`config.mk`:
```
export PLATFORM = ihp-sg13g2
export DESIGN_NAME = jtag_host_driver
export DESIGN_NICKNAME = d
export VERILOG_FILES = /design/src/rtl/jtag_host_driver.sv
export SDC_FILE = /design/constraint.sdc
export NUM_CORES = 1
export LEC_CHECK = 0
export BUFFER_PORTS_ARGS = -buffer_cell sg13g2_buf_4
export CAP_MARGIN = 20
export CORE_UTILIZATION = 39
export CTS_BUF_LIST = sg13g2_buf_2 sg13g2_buf_4 sg13g2_buf_8
export CTS_CLUSTER_DIAMETER = 100
export DETAILED_ROUTE_END_ITERATION = 6
export GPL_ROUTABILITY_DRIVEN = 0
export PLACE_DENSITY = 0.6
export SYNTH_ARGS = -nofsm -noshare
export SYNTH_HDL_FRONTEND = slang
export SYNTH_SLANG_ARGS = --single-unit
```
`constraint.sdc`:
```
create_clock -name clk -period 2.39 [get_ports clk]
set_clock_uncertainty 0.2 [all_clocks]
set_input_delay 0.1195 -clock clk [delete_from_list [all_inputs] [get_ports clk]]
set_output_delay 0.1195 -clock clk [all_outputs]
set_load 0.005 [all_outputs]
```
`src/rtl/jtag_host_driver.sv`:
```
// Host-side JTAG sequencer: turns single-beat TAP_RESET / SHIFT_IR / SHIFT_DR
// commands into TCK/TMS/TDI sequences and returns the captured TDO bits.
module jtag_host_driver #(
    parameter int MAX_LEN = 32,
    parameter int DIV     = 2,
    localparam int LW     = $clog2(MAX_LEN + 1)
) (
    input  logic               clk,
    input  logic               rst_n,
    input  logic               cmd_valid,
    output logic               cmd_ready,
    input  logic [1:0]         cmd_op,
    input  logic [LW-1:0]      cmd_len,
    input  logic [MAX_LEN-1:0] cmd_data,
    output logic               rsp_valid,
    input  logic               rsp_ready,
    output logic [MAX_LEN-1:0] rsp_data,
    output logic               rsp_err,
    output logic               busy,
    output logic               jtag_tck,
    output logic               jtag_tms,
    output logic               jtag_tdi,
    output logic               jtag_trst_n,
    input  logic               jtag_tdo
);

    localparam int IW = (MAX_LEN > 1) ? $clog2(MAX_LEN) : 1;
    localparam int CW = (DIV > 1) ? $clog2(2 * DIV) : 1;

    localparam logic [1:0] OP_RESET = 2'd0;
    localparam logic [1:0] OP_IR    = 2'd1;
    localparam logic [1:0] OP_RSVD  = 2'd3;

    typedef enum logic [2:0] {
        ST_IDLE,
        ST_TRST,
        ST_PRE,
        ST_SHIFT,
        ST_POST,
        ST_RESP
    } state_t;

    state_t             state_reg;
    logic [1:0]         op_reg;
    logic [LW-1:0]      len_reg;
    logic [MAX_LEN-1:0] data_reg;
    logic [LW-1:0]      bit_cnt_reg;
    logic [CW-1:0]      cnt_reg;
    logic               tck_reg;
    logic               tms_reg;
    logic               tdi_reg;
    logic               trst_n_reg;
    logic               busy_reg;
    logic               rsp_valid_reg;
    logic               rsp_err_reg;
    logic [MAX_LEN-1:0] rsp_data_reg;

    logic               cmd_err;
    logic               last_bit;
    state_t             state_next;
    logic [LW-1:0]      idx_next;
    logic               tms_next;
    logic               tdi_next;
    logic [LW-1:0]      pre_last;

    assign cmd_ready   = !busy_reg && !rsp_valid_reg;
    assign busy        = busy_reg;
    assign rsp_valid   = rsp_valid_reg;
    assign rsp_err     = rsp_err_reg;
    assign rsp_data    = rsp_data_reg;
    assign jtag_tck    = tck_reg;
    assign jtag_tms    = tms_reg;
    assign jtag_tdi    = tdi_reg;
    assign jtag_trst_n = trst_n_reg;

    // TAP_RESET ignores cmd_len; only shift ops have a meaningful length.
    assign cmd_err = (cmd_op == OP_RSVD) ||
                     ((cmd_op != OP_RESET) &&
                      ((cmd_len == '0) || (int'(cmd_len) > MAX_LEN)));

    always_comb begin
        pre_last = LW'(2);
        if (op_reg == OP_RESET) begin
            pre_last = LW'(5);
        end else if (op_reg == OP_IR) begin
            pre_last = LW'(3);
        end
    end

    // Work out which TCK bit comes next and what TMS/TDI it needs.
    always_comb begin
        last_bit = 1'b1;
        case (state_reg)
            ST_PRE:   last_bit = (bit_cnt_reg == pre_last);
            ST_SHIFT: last_bit = (bit_cnt_reg == len_reg - LW'(1));
            ST_POST:  last_bit = (bit_cnt_reg == LW'(1));
            default:  last_bit = 1'b1;
        endcase

        state_next = state_reg;
        idx_next   = bit_cnt_reg + LW'(1);
        if (last_bit) begin
            idx_next = '0;
            case (state_reg)
                ST_PRE:   state_next = (op_reg == OP_RESET) ? ST_RESP : ST_SHIFT;
                ST_SHIFT: state_next = ST_POST;
                default:  state_next = ST_RESP;
            endcase
        end

        tms_next = 1'b0;
        tdi_next = 1'b0;
        case (state_next)
            ST_PRE: begin
                if (op_reg == OP_RESET) begin
                    tms_next = (idx_next < LW'(5));
                end else if (op_reg == OP_IR) begin
                    tms_next = (idx_next < LW'(2));
                end else begin
                    tms_next = (idx_next == '0);
                end
            end
            ST_SHIFT: begin
                tms_next = (idx_next == len_reg - LW'(1));
                tdi_next = data_reg[idx_next[IW-1:0]];
            end
            ST_POST: tms_next = (idx_next == '0);
            default: tms_next = 1'b0;
        endcase
    end

    always_ff @(posedge clk or negedge rst_n) begin
        if (!rst_n) begin
            state_reg     <= ST_IDLE;
            op_reg        <= OP_RESET;
            len_reg       <= '0;
            data_reg      <= '0;
            bit_cnt_reg   <= '0;
            cnt_reg       <= '0;
            tck_reg       <= 1'b0;
            tms_reg       <= 1'b1;
            tdi_reg       <= 1'b0;
            trst_n_reg    <= 1'b1;
            busy_reg      <= 1'b0;
            rsp_valid_reg <= 1'b0;
            rsp_err_reg   <= 1'b0;
            rsp_data_reg  <= '0;
        end else begin
            case (state_reg)
                ST_IDLE: begin
                    if (cmd_valid && cmd_ready) begin
                        op_reg       <= cmd_op;
                        len_reg      <= cmd_len;
                        data_reg     <= cmd_data;
                        bit_cnt_reg  <= '0;
                        cnt_reg      <= '0;
                        rsp_data_reg <= '0;
                        if (cmd_err) begin
                            state_reg     <= ST_RESP;
                            rsp_valid_reg <= 1'b1;
                            rsp_err_reg   <= 1'b1;
                        end else begin
                            rsp_err_reg <= 1'b0;
                            busy_reg    <= 1'b1;
                            tms_reg     <= 1'b1;
                            tdi_reg     <= 1'b0;
                            if (cmd_op == OP_RESET) begin
                                state_reg  <= ST_TRST;
                                trst_n_reg <= 1'b0;
                            end else begin
                                state_reg <= ST_PRE;
                            end
                        end
                    end
                end
                ST_TRST: begin
                    if (cnt_reg == CW'(2 * DIV - 1)) begin
                        trst_n_reg <= 1'b1;
                        cnt_reg    <= '0;
                        state_reg  <= ST_PRE;
                    end else begin
                        cnt_reg <= cnt_reg + CW'(1);
                    end
                end
                ST_PRE, ST_SHIFT, ST_POST: begin
                    if (cnt_reg != CW'(DIV - 1)) begin
                        cnt_reg <= cnt_reg + CW'(1);
                    end else begin
                        cnt_reg <= '0;
                        if (!tck_reg) begin
                            tck_reg <= 1'b1;
                            if (state_reg == ST_SHIFT) begin
                                rsp_data_reg[bit_cnt_reg[IW-1:0]] <= jtag_tdo;
                            end
                        end else begin
                            // Falling TCK edge: present the next bit's TMS/TDI.
                            tck_reg     <= 1'b0;
                            tms_reg     <= tms_next;
                            tdi_reg     <= tdi_next;
                            bit_cnt_reg <= idx_next;
                            state_reg   <= state_next;
                            if (state_next == ST_RESP) begin
                                busy_reg      <= 1'b0;
                                rsp_valid_reg <= 1'b1;
                            end
                        end
                    end
                end
                ST_RESP: begin
                    if (rsp_ready) begin
                        rsp_valid_reg <= 1'b0;
                        state_reg     <= ST_IDLE;
                    end
                end
                default: state_reg <= ST_IDLE;
            endcase
        end
    end

endmodule

```
======== After elaboration in Yosys (flattened, before gate mapping) ========
Cells that the tools add are included.
word-level totals
  bits in registers ....................... 90
  input bits .............................. 45
  word-level logic and storage cells ...... 146
cells by class
  $add $sub $neg .......................... 3
  magnitude comparators ................... 6
  equality and inequality tests ........... 28
  multiplexer cells ....................... 65
  bitwise operators ....................... 1
  reduce and logical (&&, ||, !) cells .... 29
operators by type and width
  kind                                                                    number
  32-bit two-way mux                                                      4
  32-bit one-hot mux with 2 select lines                                  1
  32-bit bitwise mux                                                      1
  6-bit two-way mux                                                       5
  1-bit two-way mux                                                       29
  3-bit two-way mux                                                       8
  2-bit != test (second input constant)                                   11
  5-bit AND reduction                                                     4
  6-bit equality test                                                     3
  3-bit by 2-bit equality test with 1-bit output (second input constant)  4
  3-bit equality test (second input constant)                             4
  6-bit zero test                                                         2
  5-bit by 6-bit < comparator with 1-bit output (second input constant)   2
  3-bit one-hot mux with 4 select lines                                   1
  6-bit one-hot mux with 2 select lines                                   1
  1-bit one-hot mux with 3 select lines                                   3
  2-bit two-way mux                                                       4
  1-bit one-hot mux with 2 select lines                                   4
  7-bit AND reduction                                                     1
  6-bit by 1-bit adder with 6-bit output (second input constant)          1
  6-bit by 1-bit equality test with 1-bit output (second input constant)  1
  6-bit greater-than comparator (second input constant)                   1
  6-bit by 2-bit < comparator with 1-bit output (second input constant)   1
  6-bit by 3-bit < comparator with 1-bit output (second input constant)   1
  other kinds (23)                                                        35

======== Logic depth before layout (Yosys ltp) ========
Gate-level depths: netlist of run 1.
  depth after elaboration ................. 13
  depth in mapped cells ................... 13

======== Worst setup path before layout of run 1 ========
Ideal clock, no wire load.
  kind .................................... reg2reg
  start point ............................. register len_reg[1]
  end point ............................... register tms_reg (netlist: jtag_tms)
  arrival time ............................ 1.629 ns
  required time ........................... 2.050 ns
  slack ................................... 0.421 ns
  stages on the path, launching flop included .. 13
  path through ............................ dfrbpq_1 buf_16 nor3_2 xnor2_1 or3_1 nand4_1 nor4_2 a21o_1 buf_4 a21o_1 nand3_1 a221oi_1 a221oi_1
between the ends
  longest elaborated chain between the ends .. 11
  elaborated cells between the ends (all ways) .. 18
ends and longest elaborated chain
  what                                                                              RTL line       text
  from (decl)                                                                       45             logic [LW-1:0] len_reg;
  from (signal assigned)                                                            153            len_reg <= cmd_len;
  6-bit by 1-bit subtractor with 6-bit output *                                     95, 124
  6-bit equality test                                                               95             ST_SHIFT: last_bit = (bit_cnt_reg == len_reg - LW'(1));
  1-bit one-hot mux with 3 select lines                                             93             case (state_reg)
  6-bit two-way mux                                                                 102            if (last_bit) begin
  6-bit by 2-bit < comparator with 1-bit output or 6-bit zero test (tied branches)  118, 120, 127
  1-bit two-way mux                                                                 117            end else if (op_reg == OP_IR) begin
  1-bit two-way mux                                                                 115            if (op_reg == OP_RESET) begin
  1-bit one-hot mux with 3 select lines *                                           113            case (state_next)
  1-bit two-way mux *                                                               190            if (!tck_reg) begin
  1-bit two-way mux *                                                               186            if (cnt_reg != CW'(DIV - 1)) begin
  1-bit one-hot mux with 2 select lines *                                           149            case (state_reg)
  to (signal assigned)                                                              198            tms_reg <= tms_next;
  to (decl)                                                                         50             logic tms_reg;
Every way passes the cells marked *; elsewhere a longest branch is shown, timed or not. The select of a mux whose other input is x is not followed.
A chain may end at the register's enable or synchronous reset.

======== Final worst setup path of run 1 ========
  start point ............................. register state_reg[2]
  end point ............................... register tdi_reg (netlist: jtag_tdi)
between the ends
  longest elaborated chain between the ends .. 9
  elaborated cells between the ends (all ways) .. 22
ends and longest elaborated chain
  what                                                                                   RTL line      text
  from (decl)                                                                            43            state_t state_reg;
  from (signal assigned)                                                                 201           state_reg <= state_next;
  3-bit equality test or 3-bit by 2-bit equality test with 1-bit output (tied branches)  93, 149, 104
  1-bit one-hot mux with 3 select lines                                                  93
  6-bit two-way mux                                                                      102
  1-bit binary-select mux with 5-bit select                                              125           tdi_next = data_reg[idx_next[IW-1:0]];
  1-bit two-way mux (implied by the code)                                                125
  1-bit two-way mux                                                                      113
  1-bit two-way mux                                                                      190
  1-bit two-way mux                                                                      186
  1-bit one-hot mux with 2 select lines                                                  149
  to (signal assigned)                                                                   199           tdi_reg <= tdi_next;
  to (decl)                                                                              51            logic tdi_reg;
Parallel ways exist; a longest one is shown, timed or not. The select of a mux whose other input is x is not followed.

==> results of run 1 <==
==> layer usage <==
layer	wire (um)	up-vias
Metal1	-	2435
Metal4	464	2
Metal3	8900	83
Metal2	10900	2195
Metal5	4	-
==> cell type report <==
type / count / share of cell area (%)
clock buffers: 17 / 3.40
clock inverters: 6 / 0.277
flip-flops and latches: 90 / 37.3
multi-input cells: 422 / 37.4
inverters: 18 / 0.891
repair buffers: 199 / 20.7
==> path summary, 6_finish.rpt <==
check	to	slack, ns	cells after the start
setup / recovery	jtag_tdi	0.16	11
hold / removal	rsp_data[31]	0.04	5
setup reg to reg	jtag_tdi	0.16	11
hold reg to reg	rsp_data[26]	0.09	2
max in group asynchronous	data_reg[25]	1.18	4
min in group asynchronous	rsp_data[10]	0.29	2
==> what timing repair did <==
item	in CTS	in global routing
setup buffers	0	1
resized for setup	0	0
endpoints found under the setup margin	0	2
hold buffers	41	0
hold endpoints to repair	42	0
==> Yosys cell counts (2+ instances only) <==
cell,n
mux2_1,44
xnor2_1,16
a221oi_1,5
buf_16,2
inv_1,16
a22oi_1,13
nand4_1,3
mux2_2,2
nor3_1,9
buf_4,8
o21ai_1,99
nor2_1,44
nand3b_1,4
or2_1,3
buf_1,31
nor4_1,8
a21o_1,10
nand2_1,37
xor2_1,4
nor2b_1,16
nand2b_1,18
buf_8,3
a21oi_1,57
dfrbpq_1,90
and2_1,9
nor3_2,3
nand3_1,11
==> worst register-to-register path: stages, from the launching register on <==
cell and delay [ns]:
dfrbpq_1 0.22, nand3b_1 0.29, nand3b_1 0.17, nand4_1 0.07, nand4_1 0.14, nor4_2 0.29
a21o_1 0.20, buf_1 0.16, a21o_1 0.11, a21o_1 0.11, a22oi_1 0.07, o21ai_1 0.09
==> cell families after synthesis <==
family,after synthesis
buffers and inverters,63
xor gates and xnor gates,20
AOI/OAI and AO/OA,185
muxes,47
and+or+nand+nor,170
DFF,90
==> power groups by stage <==
stage                     Combinational, uW  Clock, uW  Sequential, uW
after floorplan                        1660          0            2820
after global placement                 2050          0            2910
after detailed placement               2060          0            2920
after CTS                              2120        928            2900
after global routing                   2370        979            2940
final                                  2140        904            2880
==> metrics by stage <==
| step | util, % | total power (uW) | instances |
|---|---|---|---|
| 2_1_floorplan | - | 4480 | 575 |
| 3_3_place_gp | 45.6 | 4950 | 687 |
| 3_5_place_dp | 45.6 | 4980 | 687 |
| 4_1_cts | 50.3 | 5940 | 751 |
| 5_1_grt | 50.4 | 6290 | 752 |
| 6_report | 50.4 | 5920 | 752 |
==> metrics.txt, run 1 <==
Synth Area per Inst=16.4 um2; final wirelength=20.2 mm; Peak VDD IR=14.3 mV; Final min period=2.23 ns; Leak=0.810 uW; status=complete, but fails checks; ANT cells=0; CP Launch Point=state_reg[2]; Hold Path Class=in2reg; Hold Vio Cnt, Final=0; die footprint=0.0363 mm2; Min-Delay Startpoint=jtag_tdo; part of the power in the clock network=15.3%; simple-gate share of the synthesized area=15.7%; count of state elements after synthesis=90; # setup viols final=0; count of cell types in the netlist=37; DP HPWL=15.8 mm; first-pass GRT wire length=32.6 mm; WHS=0.0385 ns; YS warnings=1; crit start category=register; area of the core=0.0234 mm2; Clock Sinks=90; Metal2 Use GR=19.2%; post-synth top area share=46.7%; num tapcells=0; RR Startpoint=state_reg[2]; CP bufs+invs=1; CP top delay family=simple AND/OR/NAND/NOR gates; Pwr per Cell Area=502 mW/mm2; worst rel slew slack=84.2%; max-slew violation count=0; GRT Metal4 Usage=0.233%; drt via density=6.27; maximum clock rate=0.448 GHz; xor/xnor share of the synthesized area=3.07%; Mapped Cells=575; failing checks=max-fanout violations; clk root buf=buf_8; NetSw=1770 uW; Synth Flop Type=dfrbpq_1; Pint=4150 uW; Total GRT Usage=7.69%; via count=4715; Rows=40; post-synthesis sequential area ratio=46.7%; drt pass-1 iters=4; CP max FO=7; largest area contributor in the netlist=dfrbpq_1; input/output buffers=84; post-synthesis compound-gate area fraction=18.8%; share of synthesized area spent on multiplexers=9.28%; Boundary Pins=85; area grow syn2layout=25.1%; H-tree levels=4; largest net degree at the start of global routing=17; filler instances=1328; worst setup margin=0.156 ns; FF/Latch Area=0.00441 mm2; most common cell after layout, fill and taps aside=o21ai_1; GRT Metal3 Usage=12.1%; global route overflow=0; Iteration-0 DRC Markers=255; Avg WL per Cell=26.9 um; Setup crit end kind=register; CTS tree=done; Max Root-Sink Buffers=2; placed instance area=0.0107 mm2; mapped cell area=0.00944 mm2; Setup CP Type=reg2reg; vias in the first global route=4942; Worst-Margin Slew=0.397 ns; max-fanout violation count=1; Sw Share=29.9%; Reg clk slew, reported paths=0.03 ns; Max Cap Viol=0; drt drc=0; largest cells by area after synthesis=dfrbpq_1 47%, o21ai_1 9.5%, mux2_1 8.5%; RSZ-0062 raised after global routing=false; Comb power frac=36.1%; share of layout cells above drive strength 1=15.4%; net count after synthesis=620; DRT antenna net count=0; crit-path cells=nand3b_1 -> nand3b_1 -> nand4_1 -> nand4_1 -> nor4_2 -> a21o_1 -> buf_1 -> a21o_1 -> a21o_1 -> a22oi_1 -> o21ai_1; power share of the sequential group=48.7%; Worst path slowest cell=nand3b_1; Initial Util=40.3%; Final period util=93.5%; commonest cells after routing, fill and taps aside=99 x o21ai_1, 90 x dfrbpq_1, 86 x buf_4; TritonCTS buffer count=17; Finished Cell Area=0.0118 mm2; initial antenna violation count=0; Worst-Skew Late Latency=0.23 ns; cell repeated most along the worst path=a21o_1; gr busiest metal=Metal2; Max stage delay on crit path=0.29 ns; multi-input combinational cell area=0.00442 mm2; largest family of logic cells by synthesized area=compound AO/OA/AOI/OAI gates; setup TNS=0 ns; Final #Nets=793; WP data required=2.30 ns; Die Wd=191 um; DP Worst Slack=0.180 ns; crit path DAT=2.14 ns; die extent in y=191 um
Power figures use the tool's default switching activity.
==> inputs of run 2 (changes only) <==
ABC_AREA = 1   (was unset)
CORE_UTILIZATION = 45   (was 39)
PLACE_DENSITY = 0.67   (was 0.6)
==> run 2 against run 1 <==
The run still ends with max-fanout violations unresolved. Global-route usage grew 0.51 points. Count of clock-buffer cells in the layout unchanged. Clock power grew 1%. Routed wire length fell by 6.1%. Die area is 12% lower. Combinational power up 25%. Critical path depth grew 8. Sequential share of layout area about the same. Via count is 2.0% higher. Fmax grew 2.6%. Synthesized area fell by 0.88%. Non-clock buffer count is 11 lower. Critical endpoint unchanged. Largest cell class is now registers. Largest power group unchanged.
==> metrics.txt, run 2 <==
status=complete, but fails checks; failing checks=max-fanout violations; crit start category=register; Metal3 routed WL=8.27 mm; mapped cell area=0.00936 mm2; Hold Path Class=reg2reg; initial antenna violation count=0; Avg WL per Cell=22.4 um; Final period util=91.1%; maximum clock rate=0.459 GHz; multi-input combinational cell area=0.00404 mm2; RSZ-0062 raised after global routing=false; YS warnings=1; CTS tree=done; Iteration-0 DRC Markers=319; Peak VDD IR=13.3 mV; filler instances=1062; Worst-Skew Late Latency=0.24 ns; Reg clk slew, reported paths=0.03 ns; net count after synthesis=717; max-fanout violation count=1; Final #Nets=891; post-synth top area share=47.1%; worst setup margin=0.213 ns; H-tree levels=4; Worst-Margin Slew=0.302 ns; area of the core=0.0201 mm2; most common cell after layout, fill and taps aside=nand2_1; setup TNS=0 ns; CP max FO=8; die extent in y=179 um; WL Metal4=586 um; post-synthesis sequential area ratio=47.1%; Initial Util=46.6%; Rows=37; Pwr per Cell Area=558 mW/mm2; fin util=58.9%; Final min period=2.18 ns; input/output buffers=84; first-pass GRT wire length=30.7 mm; global route overflow=0; commonest cells after routing, fill and taps aside=116 x nand2_1, 97 x inv_1, 91 x nor2_1; Boundary Pins=85; # setup viols final=0; Total GRT Usage=8.20%; vias in the first global route=4960; TritonCTS buffer count=17; DP Worst Slack=0.0773 ns; count leader, synth=nand2_1; share of layout cells above drive strength 1=16.1%; clk root buf=buf_8; Synth top cells by count=116 x nand2_1, 91 x inv_1, 91 x nor2_1; Setup CP Type=reg2reg; WP data required=2.31 ns; via count=4808; Mapped Cells=672; DRT antenna net count=0; crit path DAT=2.10 ns; drt pass-1 iters=4; Layout Cells excl Fill=850; drt via density=5.66; ANT cells=0; area grow syn2layout=26.3%; final wirelength=19.0 mm; Leak=0.600 uW; num tapcells=0; Max Cap Viol=0; count of state elements after synthesis=90; post-placement cell count=776; Setup crit end kind=register; Synth Area per Inst=13.9 um2; max-slew violation count=0; WL Metal2=10.1 mm; drt drc=0; Synth Flop Type=dfrbpq_1; Final Power=6590 uW; die footprint=0.0321 mm2; FF/Latch Area=0.00441 mm2; largest area contributor in the netlist=dfrbpq_1; DP HPWL=14.7 mm; largest net degree at the start of global routing=17; worst rel slew slack=88.0%; Die Wd=179 um; Max Root-Sink Buffers=2; Clock Sinks=90; count of cell types in the netlist=30; largest cells by area after synthesis=dfrbpq_1 47%, nand2_1 9.0%, o21ai_1 7.8%; Hold Vio Cnt, Final=0
## run 2: worst paths after layout
| path | startpoint | end | slack (ns) | cells past startpoint |
|---|---|---|---|---|
| min | data_reg[9] | data_reg[9] | 0.09 | 2 |
| min reg2reg | data_reg[9] | data_reg[9] | 0.09 | 2 |
| min in group asynchronous | rst_n | data_reg[7] | 0.28 | 2 |
| max | state_reg[2] | jtag_tdi | 0.21 | 19 |
| max reg2reg | state_reg[2] | jtag_tdi | 0.21 | 19 |
| max in group asynchronous | rst_n | rsp_data[9] | 0.99 | 5 |
## run 2: metrics by stage
stage	area (um2)	hold WS, ns
global route	11800	0.108
CTS	11800	0.0959
floorplan	9360	0.0165
global placement	10600	0.0844
finish	11800	0.0907
detailed placement	10600	0.0848
## run 2: logic make-up after synthesis
group | Yosys count | share of synthesized area [%]
simple gates | 299 | 25.8
compound gates | 129 | 12.7
buf+inv | 128 | 9.69
flops | 90 | 47.1
mux | 17 | 3.30
xor+xnor | 9 | 1.40
## run 2: timing repair
| item | in CTS | in global routing |
|---|---|---|
| hold buffers | 44 | 0 |
| setup buffers | 0 | 7 |
| gates resized for setup | 0 | 1 |
| endpoints found under the setup margin | 0 | 3 |
| endpoints found under the hold margin | 44 | 0 |
## run 2: layout make-up
| type | instances | share of cell area [%] |
|---|---|---|
| Sequential cell | 90 | 37.3 |
| Clock inverter | 6 | 0.276 |
| Clock buffer | 17 | 3.39 |
| Timing Repair Buffer | 188 | 20.3 |
| Inverter | 95 | 4.53 |
| Multi-Input combinational cell | 454 | 34.2 |
## run 2: report_power, final
group / switching [uW] / internal, uW / total [uW]
logic: 1620 / 1050 / 2670
registers: 241 / 2770 / 3010
clock network: 389 / 525 / 915
## run 2: per-layer routing
layer	GRT usage (%)	part of all wire [%]	up-vias
Metal5	0	0	-
Metal4	0.224	3.1	0
Metal3	12.8	44	101
Metal2	20.6	53	2138
Metal1	-	-	2569
## run 2: critical path: stages, from the launching register on
cell	delay, ns
dfrbpq_1	0.23
inv_8	0.04
nand2_2	0.07
nor2_2	0.10
buf_2	0.14
nand3_1	0.12
nand2_1	0.06
nand2_1	0.06
nor2b_2	0.10
nand2_2	0.08
nand2_2	0.10
nor2_2	0.12
buf_1	0.18
a21oi_1	0.09
o21ai_1	0.05
nand3_1	0.12
nand2_1	0.06
nand2_1	0.06
nand3_1	0.04
nand2_1	0.04
